==> src/rtl/ram_ctrl_pkg.sv <==
// Shared constants and FSM state encoding for the program RAM loader and the RAM module.
// Optional feature macro used across this slice: LOAD_CHECKSUM_EN (adds ld_sum).
package ram_ctrl_pkg;

  localparam int RAM_INPUT_ADDR_DEF = 4;
  localparam int RAM_SIZE_DEF       = 16;

  typedef enum logic [1:0] {
    ST_CPU  = 2'd0,
    ST_LOAD = 2'd1,
    ST_DONE = 2'd2
  } state_e;

endpackage

==> src/rtl/ram_load_ctrl_if.sv <==
// Loader-side handshake bundle for ram_load_ctrl; the loader is master, the controller is slave.
// LOAD_CHECKSUM_EN adds the ld_sum return signal.
interface ram_load_ctrl_if #(
  parameter int AW = 4
);

  logic          ld_start;
  logic          ld_abort;
  logic          ld_valid;
  logic [7:0]    ld_data;
  logic          ld_last;
  logic          ld_ready;
  logic          ld_busy;
  logic          ld_done;
  logic [AW:0]   ld_count;
`ifdef LOAD_CHECKSUM_EN
  logic [7:0]    ld_sum;

  modport master (
    output ld_start, ld_abort, ld_valid, ld_data, ld_last,
    input  ld_ready, ld_busy, ld_done, ld_count, ld_sum
  );

  modport slave (
    input  ld_start, ld_abort, ld_valid, ld_data, ld_last,
    output ld_ready, ld_busy, ld_done, ld_count, ld_sum
  );
`else
  modport master (
    output ld_start, ld_abort, ld_valid, ld_data, ld_last,
    input  ld_ready, ld_busy, ld_done, ld_count
  );

  modport slave (
    input  ld_start, ld_abort, ld_valid, ld_data, ld_last,
    output ld_ready, ld_busy, ld_done, ld_count
  );
`endif

endinterface

==> src/rtl/ram_load_ptr.sv <==
// Write pointer and byte counter for a RAM load: clear, increment, full flag.
// The pointer saturates at the last address; the counter can reach SIZE.
module ram_load_ptr #(
  parameter int AW   = 4,
  parameter int SIZE = 16
) (
  input  logic          clk,
  input  logic          rst_n,
  input  logic          clr,
  input  logic          inc,
  output logic [AW-1:0] ptr,
  output logic [AW:0]   count,
  output logic          full
);

  assign full = (ptr == AW'(SIZE - 1));

  // NOTE: reset is synchronous here -- rst_n is only looked at inside the clocked branch.
  always_ff @(posedge clk) begin
    if (!rst_n) begin
      ptr   <= '0;
      count <= '0;
    end else if (clr) begin
      ptr   <= '0;
      count <= '0;
    end else if (inc) begin
      count <= count + {{AW{1'b0}}, 1'b1};
      if (!full) begin
        ptr <= ptr + {{(AW-1){1'b0}}, 1'b1};
      end
    end
  end

endmodule

==> src/rtl/ram_load_ctrl.sv <==
// Shares the program RAM between the CPU and an external byte-stream loader.
// Define LOAD_CHECKSUM_EN to get a modulo-256 sum of the loaded bytes on ld.ld_sum.
import ram_ctrl_pkg::*;

module ram_load_ctrl #(
  parameter int RAM_INPUT_ADDR = RAM_INPUT_ADDR_DEF,
  parameter int RAM_SIZE       = RAM_SIZE_DEF
) (
  input  logic                      clk,
  input  logic                      rst_n,
  input  logic [RAM_INPUT_ADDR-1:0] cpu_addr,
  input  logic [7:0]                cpu_data,
  input  logic                      cpu_ram_in,
  input  logic                      cpu_ram_out,
  output logic                      cpu_stall,
  ram_load_ctrl_if.slave            ld,
  output logic [RAM_INPUT_ADDR-1:0] ram_addr,
  output logic [7:0]                ram_data,
  output logic                      ram_in,
  output logic                      ram_out
);

  state_e                    state_q, state_d;
  logic [RAM_INPUT_ADDR-1:0] ptr;
  logic                      full;
  logic                      start_accept;
  logic                      handshake;

  // Starts are only honoured from CPU; abort suppresses a concurrent byte.
  assign start_accept = (state_q == ST_CPU) && ld.ld_start;
  assign handshake    = (state_q == ST_LOAD) && ld.ld_valid && !ld.ld_abort;

  ram_load_ptr #(
    .AW   (RAM_INPUT_ADDR),
    .SIZE (RAM_SIZE)
  ) u_ptr (
    .clk   (clk),
    .rst_n (rst_n),
    .clr   (start_accept),
    .inc   (handshake),
    .ptr   (ptr),
    .count (ld.ld_count),
    .full  (full)
  );

  // NOTE: state registers use non-blocking assignments so every flop samples pre-edge values.
  always_ff @(posedge clk) begin
    if (!rst_n) begin
      state_q <= ST_CPU;
    end else begin
      state_q <= state_d;
    end
  end

  // NOTE: every output gets a default first so no path through the case infers a latch.
  always_comb begin
    state_d     = state_q;
    ram_addr    = ptr;
    ram_data    = ld.ld_data;
    ram_in      = 1'b0;
    ram_out     = 1'b0;
    cpu_stall   = 1'b1;
    ld.ld_ready = 1'b0;
    ld.ld_busy  = 1'b0;
    ld.ld_done  = 1'b0;
    case (state_q)
      ST_CPU: begin
        ram_addr  = cpu_addr;
        ram_data  = cpu_data;
        ram_in    = cpu_ram_in;
        ram_out   = cpu_ram_out & ~cpu_ram_in;
        cpu_stall = 1'b0;
        if (ld.ld_start) begin
          state_d = ST_LOAD;
        end
      end
      ST_LOAD: begin
        ld.ld_busy  = 1'b1;
        ld.ld_ready = 1'b1;
        ram_in      = ld.ld_valid & ~ld.ld_abort;
        if (ld.ld_abort) begin
          state_d = ST_CPU;
        end else if (ld.ld_valid && (ld.ld_last || full)) begin
          state_d = ST_DONE;
        end
      end
      ST_DONE: begin
        ld.ld_busy = 1'b1;
        ld.ld_done = 1'b1;
        state_d    = ST_CPU;
      end
      default: begin
        state_d = ST_CPU;
      end
    endcase
  end

`ifdef LOAD_CHECKSUM_EN
  logic [7:0] sum_q;

  always_ff @(posedge clk) begin
    if (!rst_n) begin
      sum_q <= '0;
    end else if (start_accept) begin
      sum_q <= '0;
    end else if (handshake) begin
      sum_q <= sum_q + ld.ld_data;
    end
  end

  assign ld.ld_sum = sum_q;
`endif

endmodule
==> src/flat_wrapper.sv <==
// flat-port wrapper written by rule: the top's interface ports become plain ports
module ram_load_ctrl_flat 
#(
  parameter int RAM_INPUT_ADDR = RAM_INPUT_ADDR_DEF,
  parameter int RAM_SIZE       = RAM_SIZE_DEF
)
  (clk, rst_n, cpu_addr, cpu_data, cpu_ram_in, cpu_ram_out, cpu_stall, ram_addr, ram_data, ram_in, ram_out, ld_ld_start, ld_ld_abort, ld_ld_valid, ld_ld_data, ld_ld_last, ld_ld_ready, ld_ld_busy, ld_ld_done, ld_ld_count);
  ram_load_ctrl_if ld_i ();
  input  logic clk;
  input  logic rst_n;
  input  logic [RAM_INPUT_ADDR-1:0] cpu_addr;
  input  logic [7:0] cpu_data;
  input  logic cpu_ram_in;
  input  logic cpu_ram_out;
  output logic cpu_stall;
  output logic [RAM_INPUT_ADDR-1:0] ram_addr;
  output logic [7:0] ram_data;
  output logic ram_in;
  output logic ram_out;
  input wire logic [$bits(ld_i.ld_start)-1:0] ld_ld_start;
  input wire logic [$bits(ld_i.ld_abort)-1:0] ld_ld_abort;
  input wire logic [$bits(ld_i.ld_valid)-1:0] ld_ld_valid;
  input wire logic [$bits(ld_i.ld_data)-1:0] ld_ld_data;
  input wire logic [$bits(ld_i.ld_last)-1:0] ld_ld_last;
  output wire logic [$bits(ld_i.ld_ready)-1:0] ld_ld_ready;
  output wire logic [$bits(ld_i.ld_busy)-1:0] ld_ld_busy;
  output wire logic [$bits(ld_i.ld_done)-1:0] ld_ld_done;
  output wire logic [$bits(ld_i.ld_count)-1:0] ld_ld_count;
  assign ld_i.ld_start = ld_ld_start;
  assign ld_i.ld_abort = ld_ld_abort;
  assign ld_i.ld_valid = ld_ld_valid;
  assign ld_i.ld_data = ld_ld_data;
  assign ld_i.ld_last = ld_ld_last;
  assign ld_ld_ready = ld_i.ld_ready;
  assign ld_ld_busy = ld_i.ld_busy;
  assign ld_ld_done = ld_i.ld_done;
  assign ld_ld_count = ld_i.ld_count;
  ram_load_ctrl #(.RAM_INPUT_ADDR(RAM_INPUT_ADDR), .RAM_SIZE(RAM_SIZE)) u_core (.clk(clk), .rst_n(rst_n), .cpu_addr(cpu_addr), .cpu_data(cpu_data), .cpu_ram_in(cpu_ram_in), .cpu_ram_out(cpu_ram_out), .cpu_stall(cpu_stall), .ld(ld_i), .ram_addr(ram_addr), .ram_data(ram_data), .ram_in(ram_in), .ram_out(ram_out));
endmodule
==> config.mk <==
export PLATFORM = asap7
export DESIGN_NAME = ram_load_ctrl_flat
export DESIGN_NICKNAME = d
export VERILOG_FILES = /design/src/rtl/ram_ctrl_pkg.sv /design/src/rtl/ram_load_ctrl_if.sv /design/src/rtl/ram_load_ptr.sv /design/src/rtl/ram_load_ctrl.sv /design/src/flat_wrapper.sv
export SDC_FILE = /design/constraint.sdc
export NUM_CORES = 1
export LEC_CHECK = 0
export ABC_AREA = 1
export BUFFER_PORTS_ARGS = -buffer_cell BUFx4_ASAP7_75t_R
export CELL_PAD_IN_SITES_DETAIL_PLACEMENT = 1
export CELL_PAD_IN_SITES_GLOBAL_PLACEMENT = 1
export CORE_MARGIN = 1
export CORE_UTILIZATION = 36
export CORNER = WC
export CTS_CLUSTER_SIZE = 30
export DETAILED_ROUTE_END_ITERATION = 10
export GPL_TIMING_DRIVEN = 0
export PLACE_DENSITY_LB_ADDON = 0.1
export SLEW_MARGIN = 20
export SYNTH_ARGS = -nofsm -noshare
export SYNTH_HDL_FRONTEND = slang
export SYNTH_SLANG_ARGS = --single-unit
==> constraint.sdc <==
# times in ps, capacitances in fF
create_clock -name clk -period 480 [get_ports clk]
set_input_delay 96 -clock clk [delete_from_list [all_inputs] [get_ports clk]]
set_output_delay 96 -clock clk [all_outputs]
set_load 10 [all_outputs]
== Word level (Yosys, flattened, before mapping) ==
Cells that the tools add are included.
W data, S select, Z words.

* Register bits: 11
* Input port bits: 28
* Output and inout port bits: 23
* Word-level logic and storage cells: 39

* $add $sub $neg: 2
* Equal/unequal tests: 5
* Mux-type cells: 12
* Bitwise logic cells: 6
* Reductions and logical operators: 11

{| class="wikitable"
|+ Operators by type and width
! cell !! number
|-
| $mux W8 || 1
|-
| $mux W2 || 3
|-
| $add A5 B1 Y5 const B || 1
|-
| $mux W1 || 5
|-
| $add A4 B1 Y4 const B || 1
|-
| $eq A4 B4 Y1 const B || 1
|-
| $logic_and A1 B1 Y1 || 4
|-
| $mux W4 || 1
|-
| $not A1 Y1 || 4
|-
| $pmux W2 S2 || 1
|-
| $reduce_and A2 Y1 || 2
|-
| $reduce_or A2 Y1 || 2
|-
| $ne A3 B3 Y1 const B || 1
|-
| $and A1 B1 Y1 || 2
|-
| $eq A2 B1 Y1 const B || 1
|-
| $eq A2 B2 Y1 const B || 1
|-
| $logic_not A2 Y1 || 1
|-
| $ne A2 B2 Y1 const B || 1
|-
| $pmux W1 S2 || 1
|-
| $logic_not A1 Y1 || 1
|-
| $logic_or A1 B1 Y1 || 1
|}

== Depth between registers and ports, before layout ==
Gate-level depths: netlist of the first run.

* Depth in word-level cells: 6
* Mapped depth: 6

== Hierarchy ==
Synthesis of the first run repeated with hierarchy kept, for this count alone.

* Cells, all modules: 108
* Area, all modules: 12.772 um^2

{| class="wikitable"
|+ By module, submodules not included
! module !! times used !! cells an instance !! area each (um^2)
|-
| ram_load_ptr || 1 || 57 || 7.188
|-
| ram_load_ctrl || 1 || 51 || 5.584
|}

== Worst setup path after synthesis of the first run ==
Ideal clock, no wire load.

* Kind: register -> output
* Start: register u_core.state_q[0]
* End: output ram_addr[1]
* Arrival: 342.5 ps
* Required time: 384.0 ps
* Path slack: 41.5 ps
* Cell stages (with the launch flop): 5
* Cell sequence: DFFHQNx1 > AND2x2 > INVx1 > BUFx3 > AO21x1

* Cells in the longest elaborated chain, start to end: 2

{| class="wikitable"
|+ Ends and longest elaborated chain
! item !! RTL line !! text
|-
| start, declared || ram_load_ctrl.sv:23 || <nowiki>state_e state_q, state_d;</nowiki>
|-
| start signal, assigned || ram_load_ctrl.sv:51 || <nowiki>state_q <= state_d;</nowiki>
|-
| $logic_not A2 Y1 || ram_load_ctrl.sv:66 || <nowiki>case (state_q)</nowiki>
|-
| $mux W4 || ram_load_ctrl.sv:66 ||
|-
| end, declared || flat_wrapper.sv:16 || <nowiki>output logic [RAM_INPUT_ADDR-1:0] ram_addr;</nowiki>
|}

No other way between the ends.

== Worst setup path after layout of the first run ==
* Start: register u_core.state_q[1]
* End: output ram_in

* Cells in the longest elaborated chain, start to end: 2
* Elaborated cells between the ends (all ways): 3
* Classes of those cells: eq/ne (1); mux (1); reduce/logical (1)

{| class="wikitable"
|+ Ends and longest elaborated chain
! item !! RTL line !! text
|-
| $eq A2 B1 Y1 / $logic_not A2 Y1 (equally long branches) || ram_load_ctrl.sv:66 ||
|-
| $pmux W1 S2 * || ram_load_ctrl.sv:66 ||
|-
| end, declared || flat_wrapper.sv:18 || <nowiki>output logic ram_in;</nowiki>
|}

Mark *: on every way between the ends. The rest lies on a longest branch, timed or not.

==> flow_metrics.env, run 1 <==
export IMPL_p_sw_uw=25.6
export IMPL_synth_ff_type="DFFHQNx1"
export IMPL_ys_seq_area_frac=0.259
export IMPL_synthAdderAreaFrac=0
export IMPL_clkTransAtPathRegs_ps=32
export IMPL_grtUsageTotal=0.0616
export IMPL_crit_fanout=9
export IMPL_synth_distinct_cells=22
export IMPL_antenna_cells=0
export IMPL_cts_buffer_depth=2
export IMPL_clock_latency_ps=59
export IMPL_maxCapViolCount=0
export IMPL_async_flop_share=0
export IMPL_leakagePower_uw=0.261
export IMPL_drv_slew=0
export IMPL_dp_cells=199
export IMPL_worstHoldStart="rst_n"
export IMPL_ys_seq_elements=11
export IMPL_internal_power_uw=41.5
export IMPL_routedWlPerCell_um=1.47
export IMPL_syn_to_final_growth_pct=55.7
export IMPL_ioPinCount=51
export IMPL_combPwrFrac=0.472
export IMPL_drtPass1Iterations=2
export IMPL_hold_depth=2
export IMPL_drt_initial_drc_count=30
export IMPL_r2r_slack_ps=140
export IMPL_cts_root_buf="BUFx2"
export IMPL_wirelength_um=302
export IMPL_holdWs_ps=75.8
export IMPL_synth_net_count=135
export IMPL_syn_area_um2=12.4
export IMPL_wl_m3_um=143
export IMPL_hold_class="in2reg"
export IMPL_final_util=0.584
export IMPL_synth_most_common_cell="AO21x1"
export IMPL_critPathKind="reg2out"
export IMPL_synth_area_leaders="DFFHQNx1, AO21x1, AND3x1"
export IMPL_cts_buffers=3
export IMPL_grt_pass1_vias=1158
export IMPL_place_area_um2=18.7
export IMPL_yosys_area_top_type_share=0.259
export IMPL_endpoint_kind="primary output"
export IMPL_slew_headroom=0.734
export IMPL_place_congestion=0.483
export IMPL_drc_errors=0
export IMPL_hpwl_um=258
export IMPL_drive_above_1_share=0.472
export IMPL_die_area_um2=61.9
export IMPL_grt_max_degree=11
export IMPL_wl_m2_um=113
export IMPL_synth_compound_area_frac=0.263
export IMPL_period_needed_ps=468
export IMPL_r2r_start="u_core.state_q[0]$_SDFFE_PN0P_"
export IMPL_ys_warn_count=1
export IMPL_m4_length_um=23
export IMPL_switching_share=0.380
export IMPL_synth_xor_area_share=0.0388
export IMPL_rsz0062_at_grt="yes"
export IMPL_synthCells=107
export IMPL_die_x_um=7.87
export IMPL_grt_overflow_total=0
export IMPL_synthTopCellsByCount="AO21x1, AND3x1, INVx1"
export IMPL_nets=192
export IMPL_vdd_drop_max_mv=1.85
export IMPL_ant_nets=0
export IMPL_cts_tree="built"
export IMPL_grt_pass1_wl_um=480
export IMPL_vias=1142
export IMPL_synth_top_cell_by_area="DFFHQNx1"
export IMPL_final_cell_area_um2=19.3
export IMPL_status="finished, final reports clean"
export IMPL_hold_viol=0
export IMPL_period_share=0.974
export IMPL_synth_simple_area_share=0.347
export IMPL_start_util=0.375
export IMPL_p_clk_frac=0.202
export IMPL_p_total_uw=67.4
export IMPL_fp_dieH_um=7.87
export IMPL_cts_sinks=11
export IMPL_critPathArrivalTime_ps=372
export IMPL_holdBufCountCts=0
export IMPL_io_buffers=50
export IMPL_required_ps=384
export IMPL_worstHoldEndpoint="u_core.state_q[1]$_SDFFE_PN0P_"
export IMPL_r2r_cells=6
export IMPL_synth_avg_cell_area_um2=0.116
export IMPL_timing_rr_end="u_core.u_ptr.ptr[0]$_SDFFE_PP0P_"
export IMPL_finClkSkew_ps=3.81
export IMPL_pwr_share_seq=0.326
export IMPL_coreArea_um2=33.1
export IMPL_cts_htree_levels=1
export IMPL_synth_comb_area_leader="simple AND/OR/NAND/NOR gates"
export IMPL_viasPerCell=5.57
export IMPL_cp_start_kind="register"
export IMPL_rows=21
export IMPL_max_clock_freq_ghz=2.14
export IMPL_setup_viol=0
export IMPL_layout_cells_non_filler=205
export IMPL_tightest_slew_ps=85.1
export IMPL_p_per_area_nw_per_um2=3490
registers in the layout (all words and copies together) (netlist names):
| signal | flops |
|---|---|
| u_core.state_q | 2 |
| u_core.u_ptr.ptr | 4 |
| u_core.u_ptr.count | 5 |
power groups by stage:
stage | Sequential (uW) | Clock, uW | Combinational (uW)
detailed placement | 22.8 | 0 | 31.4
global placement | 22.8 | 0 | 31.2
finish | 22.0 | 13.6 | 31.8
global route | 22.0 | 14.7 | 32.6
CTS | 22.0 | 14.1 | 31.8
floorplan | 22.8 | 0 | 20.4
cell families (layout without fill, tap and decap cells):
group | Yosys count | count (layout)
AO/OA/AOI/OAI | 33 | 33
XOR/XNOR | 3 | 3
buffers and inverters | 20 | 76
flip-flops | 11 | 11
AND/OR/NAND/NOR | 40 | 40
layout make-up:
| class | count | area (um2) |
|---|---|---|
| buffer | 4 | 0.437 |
| multi-input combinational | 76 | 8.11 |
| tap | 42 | 1.22 |
| clock buffer | 4 | 0.292 |
| sequential | 11 | 3.21 |
| inverter | 15 | 0.714 |
| timing repair buffer | 53 | 5.34 |
| fill | 267 | 13.7 |
per-layer routing:
layer / share of wire / track usage
M4: 0.076 / 0.0236
M6: 0 / 0
M7: 0 / 0
M5: 0.073 / 0.0317
M2: 0.37 / 0.125
M3: 0.47 / 0.123
metrics by stage:
step / setup TNS (ps) / setup slack, ps
6_report: 0 / 12.4
5_1_grt: -4.49 / -4.49
2_1_floorplan: 0 / 41.5
4_1_cts: -0.106 / -0.106
3_3_place_gp: 0 / 58.7
3_5_place_dp: 0 / 55.8
cells in the final DEF (no fill, tap or decap), drive strengths merged:
master and count:
AND3 14, NOR2 8, OA21 2, INV 15, NAND2 8, OAI21 3, XOR2 3, AND2 3
NAND3 5, DFFHQN 11, OR2 1, NOR3 1, BUF 61, AOI21 9, AO21 19
critical path: stages, from the launching register on:
cell	delay, ps
DFFHQNx1	99
INVx2	27
NOR2x2	28
NAND3x2	35
INVx4	28
AO21x1	38
BUFx4	55
timing repair:
item	in CTS	in global routing
setup endpoints to repair	9	11
pin swaps	0	1
resized for setup	3	1
gates cloned	0	0
setup buffers	1	2
hold endpoints to repair	0	0
worst max-delay path by stage:
stage | from | endpoint | slack, ps
finish | u_core.state_q[1]$_SDFFE_PN0P_ | ram_in | 12
global route | u_core.state_q[1]$_SDFFE_PN0P_ | ram_in | -4
CTS | u_core.state_q[1]$_SDFFE_PN0P_ | ram_in | -0.1
detailed placement | u_core.state_q[0]$_SDFFE_PN0P_ | ram_addr[2] | 56
global placement | u_core.state_q[0]$_SDFFE_PN0P_ | ram_addr[2] | 59
floorplan | u_core.state_q[0]$_SDFFE_PN0P_ | ram_addr[1] | 42
(Power assumes the default switching activity.)
==> inputs of run 2 (changes only) <==
--- a/config.mk
+++ b/config.mk
@@ -15,7 +15,7 @@
 export CTS_CLUSTER_SIZE = 30
 export DETAILED_ROUTE_END_ITERATION = 10
 export GPL_TIMING_DRIVEN = 0
-export PLACE_DENSITY_LB_ADDON = 0.1
+export PLACE_DENSITY = 0.94
 export SLEW_MARGIN = 20
 export SYNTH_ARGS = -nofsm -noshare
 export SYNTH_HDL_FRONTEND = slang
==> run 2 against run 1 <==
  * Die area unchanged
  * Fmax rose by 0.32%
  * Critical endpoint unchanged
  * Critical path type unchanged
  * Clock power up 41%
  * Final cell count grew 2.9%
  * Flip-flop and latch count unchanged
  * Via count is 0.26% higher
  * Wire length grew 14%
  * Combinational power is 2% higher
  * Non-clock buffer count grew 6
  * Sequential share of layout area fell by 0.49 points
  * Hold slack got worse by 1.3 ps
  * Worst setup slack better by 1.5 ps
==> flow_metrics.env, run 2 (synthesized netlist as in run 1, its figures left out) <==
export IMPL_p_sw_uw=26.2
export IMPL_vdd_drop_max_mv=2.45
export IMPL_drive_above_1_share=0.491
export IMPL_ioPinCount=51
export IMPL_required_ps=384
export IMPL_top_regs="u_core.u_ptr.count (5), u_core.u_ptr.ptr (4), u_core.state_q (2)"
export IMPL_grt_overflow_total=0
export IMPL_place_congestion=0.506
export IMPL_internal_power_uw=47.1
export IMPL_clkTransAtPathRegs_ps=37
export IMPL_largest_reg_flops=5
export IMPL_hold_viol=0
export IMPL_rows=21
export IMPL_syn_to_final_growth_pct=60.4
export IMPL_timing_rr_end="u_core.u_ptr.count[1]$_SDFFE_PP0P_"
export IMPL_nets=198
export IMPL_drt_initial_drc_count=13
export IMPL_hpwl_um=284
export IMPL_leakagePower_uw=0.276
export IMPL_start_util=0.375
export IMPL_layout_cells_non_filler=211
export IMPL_cts_buffers=3
export IMPL_final_common_cell="BUFx4"
export IMPL_clock_latency_ps=61
export IMPL_grt_pass1_wl_um=546
export IMPL_coreArea_um2=33.1
export IMPL_viasPerCell=5.43
export IMPL_regMostFlops="u_core.u_ptr.count"
export IMPL_drv_slew=0
export IMPL_max_clock_freq_ghz=2.15
export IMPL_cts_tree="built"
export IMPL_antenna_cells=0
export IMPL_final_cell_mix="BUFx4, AO21x1, AND3x1"
export IMPL_place_area_um2=18.7
export IMPL_maxCapViolCount=0
export IMPL_crit_path_end="ram_in"
export IMPL_fin_tns_setup_ps=0
export IMPL_routedWlPerCell_um=1.64
export IMPL_cp_start_kind="register"
export IMPL_grtUsageTotal=0.0704
export IMPL_drtPass1Iterations=2
export IMPL_critPathArrivalTime_ps=370
export IMPL_p_clk_frac=0.261
export IMPL_hold_class="in2reg"
export IMPL_endpoint_kind="primary output"
export IMPL_io_buffers=50
export IMPL_period_needed_ps=466
export IMPL_final_fill_count=265
export IMPL_die_area_um2=61.9
export IMPL_cts_sinks=11
export IMPL_cts_buffer_depth=2
export IMPL_setup_viol=0
export IMPL_wirelength_um=345
export IMPL_holdWs_ps=74.5
export IMPL_switching_share=0.356
export IMPL_crit_start="u_core.state_q[0]$_SDFFE_PN0P_"
export IMPL_period_share=0.971
export IMPL_cts_root_buf="BUFx2"
export IMPL_drc_errors=0
export IMPL_vias=1145
export IMPL_status="finished, final reports clean"
export IMPL_tightest_slew_ps=85.1
export IMPL_pwr_share_seq=0.297
export IMPL_crit_fanout=6
export IMPL_finClkSkew_ps=6.24
export IMPL_cts_htree_levels=1
export IMPL_fp_dieH_um=7.87
export IMPL_slew_headroom=0.734
export IMPL_ant_nets=0
export IMPL_combPwrFrac=0.441
export IMPL_dp_cells=199
export IMPL_p_per_area_nw_per_um2=3700
export IMPL_r2r_cells=7
export IMPL_die_x_um=7.87
export IMPL_holdBufCountCts=0
export IMPL_critPathKind="reg2out"
export IMPL_grt_pass1_vias=1178
export IMPL_final_cell_area_um2=19.9
export IMPL_r2r_start="u_core.state_q[0]$_SDFFE_PN0P_"
export IMPL_grt_max_degree=11
export IMPL_r2r_slack_ps=146
[run 2: layout make-up]
| class | instances | area, um2 | share of cell area |
|---|---|---|---|
| multi-input combinational | 76 | 8.11 | 0.407 |
| timing repair buffer | 59 | 5.77 | 0.290 |
| sequential | 11 | 3.21 | 0.161 |
| tap | 42 | 1.22 | 0.0615 |
| inverter | 15 | 0.714 | 0.0359 |
| buffer | 4 | 0.452 | 0.0227 |
| clock buffer | 4 | 0.423 | 0.0212 |
[run 2: worst min path at each step]
| stage | startpoint | endpoint | slack [ps] | cells after the start |
|---|---|---|---|---|
| floorplan | u_core.u_ptr.ptr[3]$_SDFFE_PP0P_ | u_core.u_ptr.ptr[3]$_SDFFE_PP0P_ | 87 | 1 |
| global placement | u_core.u_ptr.ptr[3]$_SDFFE_PP0P_ | u_core.u_ptr.ptr[3]$_SDFFE_PP0P_ | 90 | 1 |
| detailed placement | u_core.u_ptr.ptr[3]$_SDFFE_PP0P_ | u_core.u_ptr.ptr[3]$_SDFFE_PP0P_ | 90 | 1 |
| CTS | rst_n | u_core.state_q[1]$_SDFFE_PN0P_ | 73 | 2 |
| global route | rst_n | u_core.state_q[1]$_SDFFE_PN0P_ | 71 | 2 |
| finish | rst_n | u_core.state_q[1]$_SDFFE_PN0P_ | 74 | 2 |
[run 2: power groups by stage]
stage               clock network, uW  registers [uW]  logic, uW
detailed placement                  0            22.8       31.5
CTS                              19.6            21.8       32.0
floorplan                           0            22.8       20.4
global placement                    0            22.8       31.2
finish                           19.2            21.9       32.5
global route                     20.3            21.9       33.6
[run 2: metrics by stage]
step / total power [uW] / setup slack, ps / utilization
finish: 73.6 / 13.9 / 0.602
global route: 75.8 / -3.01 / 0.602
CTS: 73.4 / 2.07 / 0.586
detailed placement: 54.3 / 57.4 / 0.567
global placement: 54.0 / 60.5 / 0.567
floorplan: 43.1 / 41.5 / -
[run 2: routing by layer]
layer	vias to the layer above	wire length, um	global-route usage
M1	476	-	-
M2	585	132	0.148
M3	70	157	0.146
M4	14	47	0.0319
M5	0	7	0.0173
M6	0	0	0
M7	-	0	0
[run 2: what timing repair did]
item	4_1_cts	5_1_grt
gates resized for setup	0	4
pin swaps	0	1
setup buffers	3	6
setup endpoints to repair	10	11
[run 2: critical path, cell delays in order (launching register included)]
cell and delay (ps):
DFFHQNx1 101, BUFx3 40, NOR2x2 25, NAND3x2 32, INVx4 20, AO21x1 34, BUFx4 55
==> inputs of run 3 (changes only) <==
--- a/config.mk
+++ b/config.mk
@@ -6,16 +6,16 @@
 export NUM_CORES = 1
 export LEC_CHECK = 0
 export ABC_AREA = 1
-export BUFFER_PORTS_ARGS = -buffer_cell BUFx4_ASAP7_75t_R
+export BUFFER_PORTS_ARGS = -buffer_cell BUFx2_ASAP7_75t_R
 export CELL_PAD_IN_SITES_DETAIL_PLACEMENT = 1
 export CELL_PAD_IN_SITES_GLOBAL_PLACEMENT = 1
 export CORE_MARGIN = 1
-export CORE_UTILIZATION = 36
+export CORE_UTILIZATION = 33
 export CORNER = WC
 export CTS_CLUSTER_SIZE = 30
 export DETAILED_ROUTE_END_ITERATION = 10
 export GPL_TIMING_DRIVEN = 0
-export PLACE_DENSITY = 0.94
+export PLACE_DENSITY = 0.88
 export SLEW_MARGIN = 20
 export SYNTH_ARGS = -nofsm -noshare
 export SYNTH_HDL_FRONTEND = slang
==> constraint.sdc (replaced) <==
# times in ps, capacitances in fF
create_clock -name clk -period 530 [get_ports clk]
set_input_delay 106 -clock clk [delete_from_list [all_inputs] [get_ports clk]]
set_output_delay 106 -clock clk [all_outputs]
set_load 10 [all_outputs]
==> run 3 against run 2 <==
  * Register-to-register slack improved by 57 ps
  * Clock-buffer cell count unchanged
  * Clock skew down 2.4 ps
  * Total power is 22% lower
  * Design area shrank 11%
  * First-iteration DRC count is 7.7% higher
  * Hold slack better by 3.3 ps
  * Largest power group unchanged
  * Largest cell class unchanged
  * Final cell count is 2.8% lower
  * Critical path depth down 1
  * Via count fell by 5.9%
==> flow_metrics.env, run 3 (synthesized netlist as in run 1, its figures left out) <==
export IMPL_path_cells="AND2x2, INVx1, BUFx3, AO21x1, BUFx2"
export IMPL_required_ps=424
export IMPL_final_common_cell="BUFx2"
export IMPL_coreArea_um2=36.2
export IMPL_wirelength_um=312
export IMPL_grt_pass1_vias=1141
export IMPL_syn_to_final_growth_pct=42.1
export IMPL_vias=1077
export IMPL_fp_dieH_um=8.13
export IMPL_p_sw_uw=23.3
export IMPL_critPathArrivalTime_ps=398
export IMPL_cp_num_buf_inv=3
export IMPL_m4_length_um=29
export IMPL_internal_power_uw=33.9
export IMPL_layout_cells_non_filler=205
export IMPL_cts_tree="built"
export IMPL_routedWlPerCell_um=1.52
export IMPL_io_buffers=50
export IMPL_wl_m2_um=140
export IMPL_cts_sinks=11
export IMPL_cts_htree_levels=1
export IMPL_grt_m4_usage=0.0231
export IMPL_cts_buffers=3
export IMPL_drive_above_1_share=0.466
export IMPL_grt_overflow_total=0
export IMPL_nets=190
export IMPL_wl_m3_um=134
export IMPL_grt_pass1_wl_um=507
export IMPL_hold_viol=0
export IMPL_grt_max_degree=11
export IMPL_period_needed_ps=504
export IMPL_start_util=0.342
export IMPL_hold_class="in2reg"
export IMPL_setup_viol=0
export IMPL_max_clock_freq_ghz=1.98
export IMPL_switching_share=0.405
export IMPL_postCtsSetupBuffers=0
export IMPL_crit_slowest_cell="DFFHQNx1"
export IMPL_place_congestion=0.522
export IMPL_die_x_um=8.13
export IMPL_cts_root_buf="BUFx2"
export IMPL_cts_resized=0
export IMPL_ioPinCount=51
export IMPL_viasPerCell=5.25
export IMPL_combPwrFrac=0.436
export IMPL_top_usage_layer="M2"
export IMPL_dp_cells=201
export IMPL_crit_fanout=10
export IMPL_drt_initial_drc_count=14
export IMPL_grtUsageTotal=0.0599
export IMPL_fin_tns_setup_ps=0
export IMPL_drtPass1Iterations=2
export IMPL_clkTransAtPathRegs_ps=33
export IMPL_gr_usage_m3=0.113
export IMPL_pwr_share_seq=0.347
export IMPL_final_cell_mix="BUFx2, AO21x1, AND3x1"
export IMPL_vdd_drop_max_mv=0.811
export IMPL_critPathKind="reg2out"
export IMPL_leakagePower_uw=0.208
export IMPL_rows=22
export IMPL_holdBufCountCts=0
export IMPL_final_fill_count=288
export IMPL_regMostFlops="u_core.u_ptr.count"
export IMPL_crit_family="buffers and inverters"
export IMPL_status="finished, final reports clean"
export IMPL_antenna_cells=0
export IMPL_crit_path_max_incr_delay_ps=109
export IMPL_largest_reg_flops=5
export IMPL_gr_usage_m2=0.137
export IMPL_p_per_area_nw_per_um2=3250
export IMPL_top_regs="u_core.u_ptr.count (5), u_core.u_ptr.ptr (4), u_core.state_q (2)"
export IMPL_p_clk_frac=0.217
export IMPL_drc_errors=0
export IMPL_cp_start_kind="register"
export IMPL_die_area_um2=66.1
export IMPL_endpoint_kind="primary output"
export IMPL_period_share=0.951
export IMPL_clock_latency_ps=59
export IMPL_drv_slew=0
export IMPL_hpwl_um=275
export IMPL_slew_headroom=0.735
export IMPL_tightest_slew_ps=84.8
export IMPL_finClkSkew_ps=3.89
export IMPL_cts_buffer_depth=2
export IMPL_ant_nets=0
export IMPL_rsz0062_at_grt="no"
export IMPL_maxCapViolCount=0
## run 3: cell types whose count changed in the layout (fill, tap and decap cells not counted)
cell and change:
BUFx10 -1, INVx4 -1, BUFx6f -1, BUFx3 -1, BUFx2 +45, AND2x2 +1, BUFx4 -50, AND2x4 -1
INVx3 +1
## run 3: power groups by stage
| stage | clock network (uW) | registers [uW] | logic, uW |
|---|---|---|---|
| finish | 12.5 | 19.9 | 25.0 |
| global route | 13.3 | 19.9 | 25.8 |
| CTS | 12.5 | 19.9 | 25.2 |
| detailed placement | 0 | 20.7 | 25.2 |
| global placement | 0 | 20.6 | 25.0 |
| floorplan | 0 | 20.6 | 18.5 |
## run 3: cell type report
class	instances	area [um2]	share of cell area
multi-input combinational	76	8.05	0.457
sequential	11	3.21	0.182
timing repair buffer	50	3.65	0.207
inverter	15	0.700	0.0397
tap	44	1.28	0.0728
buffer	5	0.452	0.0256
clock buffer	4	0.292	0.0165
## run 3: per-layer routing
layer | up-vias | share of wire
M1 | 460 | -
M2 | 549 | 0.45
M3 | 57 | 0.43
M4 | 11 | 0.093
M5 | 0 | 0.026
M6 | 0 | 0
M7 | - | 0
## run 3: path summary, 6_finish.rpt
kind	slack, ps	start	cells after the start	end
min	78	rst_n	2	u_core.state_q[1]$_SDFFE_PN0P_
max	26	u_core.state_q[0]$_SDFFE_PN0P_	5	ram_data[2]
min reg2reg	90	u_core.u_ptr.ptr[3]$_SDFFE_PP0P_	1	u_core.u_ptr.ptr[3]$_SDFFE_PP0P_
max reg2reg	203	u_core.state_q[0]$_SDFFE_PN0P_	5	u_core.u_ptr.count[1]$_SDFFE_PP0P_
## run 3: per-stage QoR
stage               power, uW  cell area (um2)  hold slack, ps  setup slack (ps)  utilization
global placement         45.6             17.3            89.5              99.7        0.478
global route             59.0             17.6            75.8              5.19        0.486
CTS                      57.6             17.6            77.3              21.1        0.486
detailed placement       45.8             17.3            90.9              92.2        0.478
floorplan                39.1             12.4            87.1              81.5            -
finish                   57.4             17.6            77.7              26.1        0.486
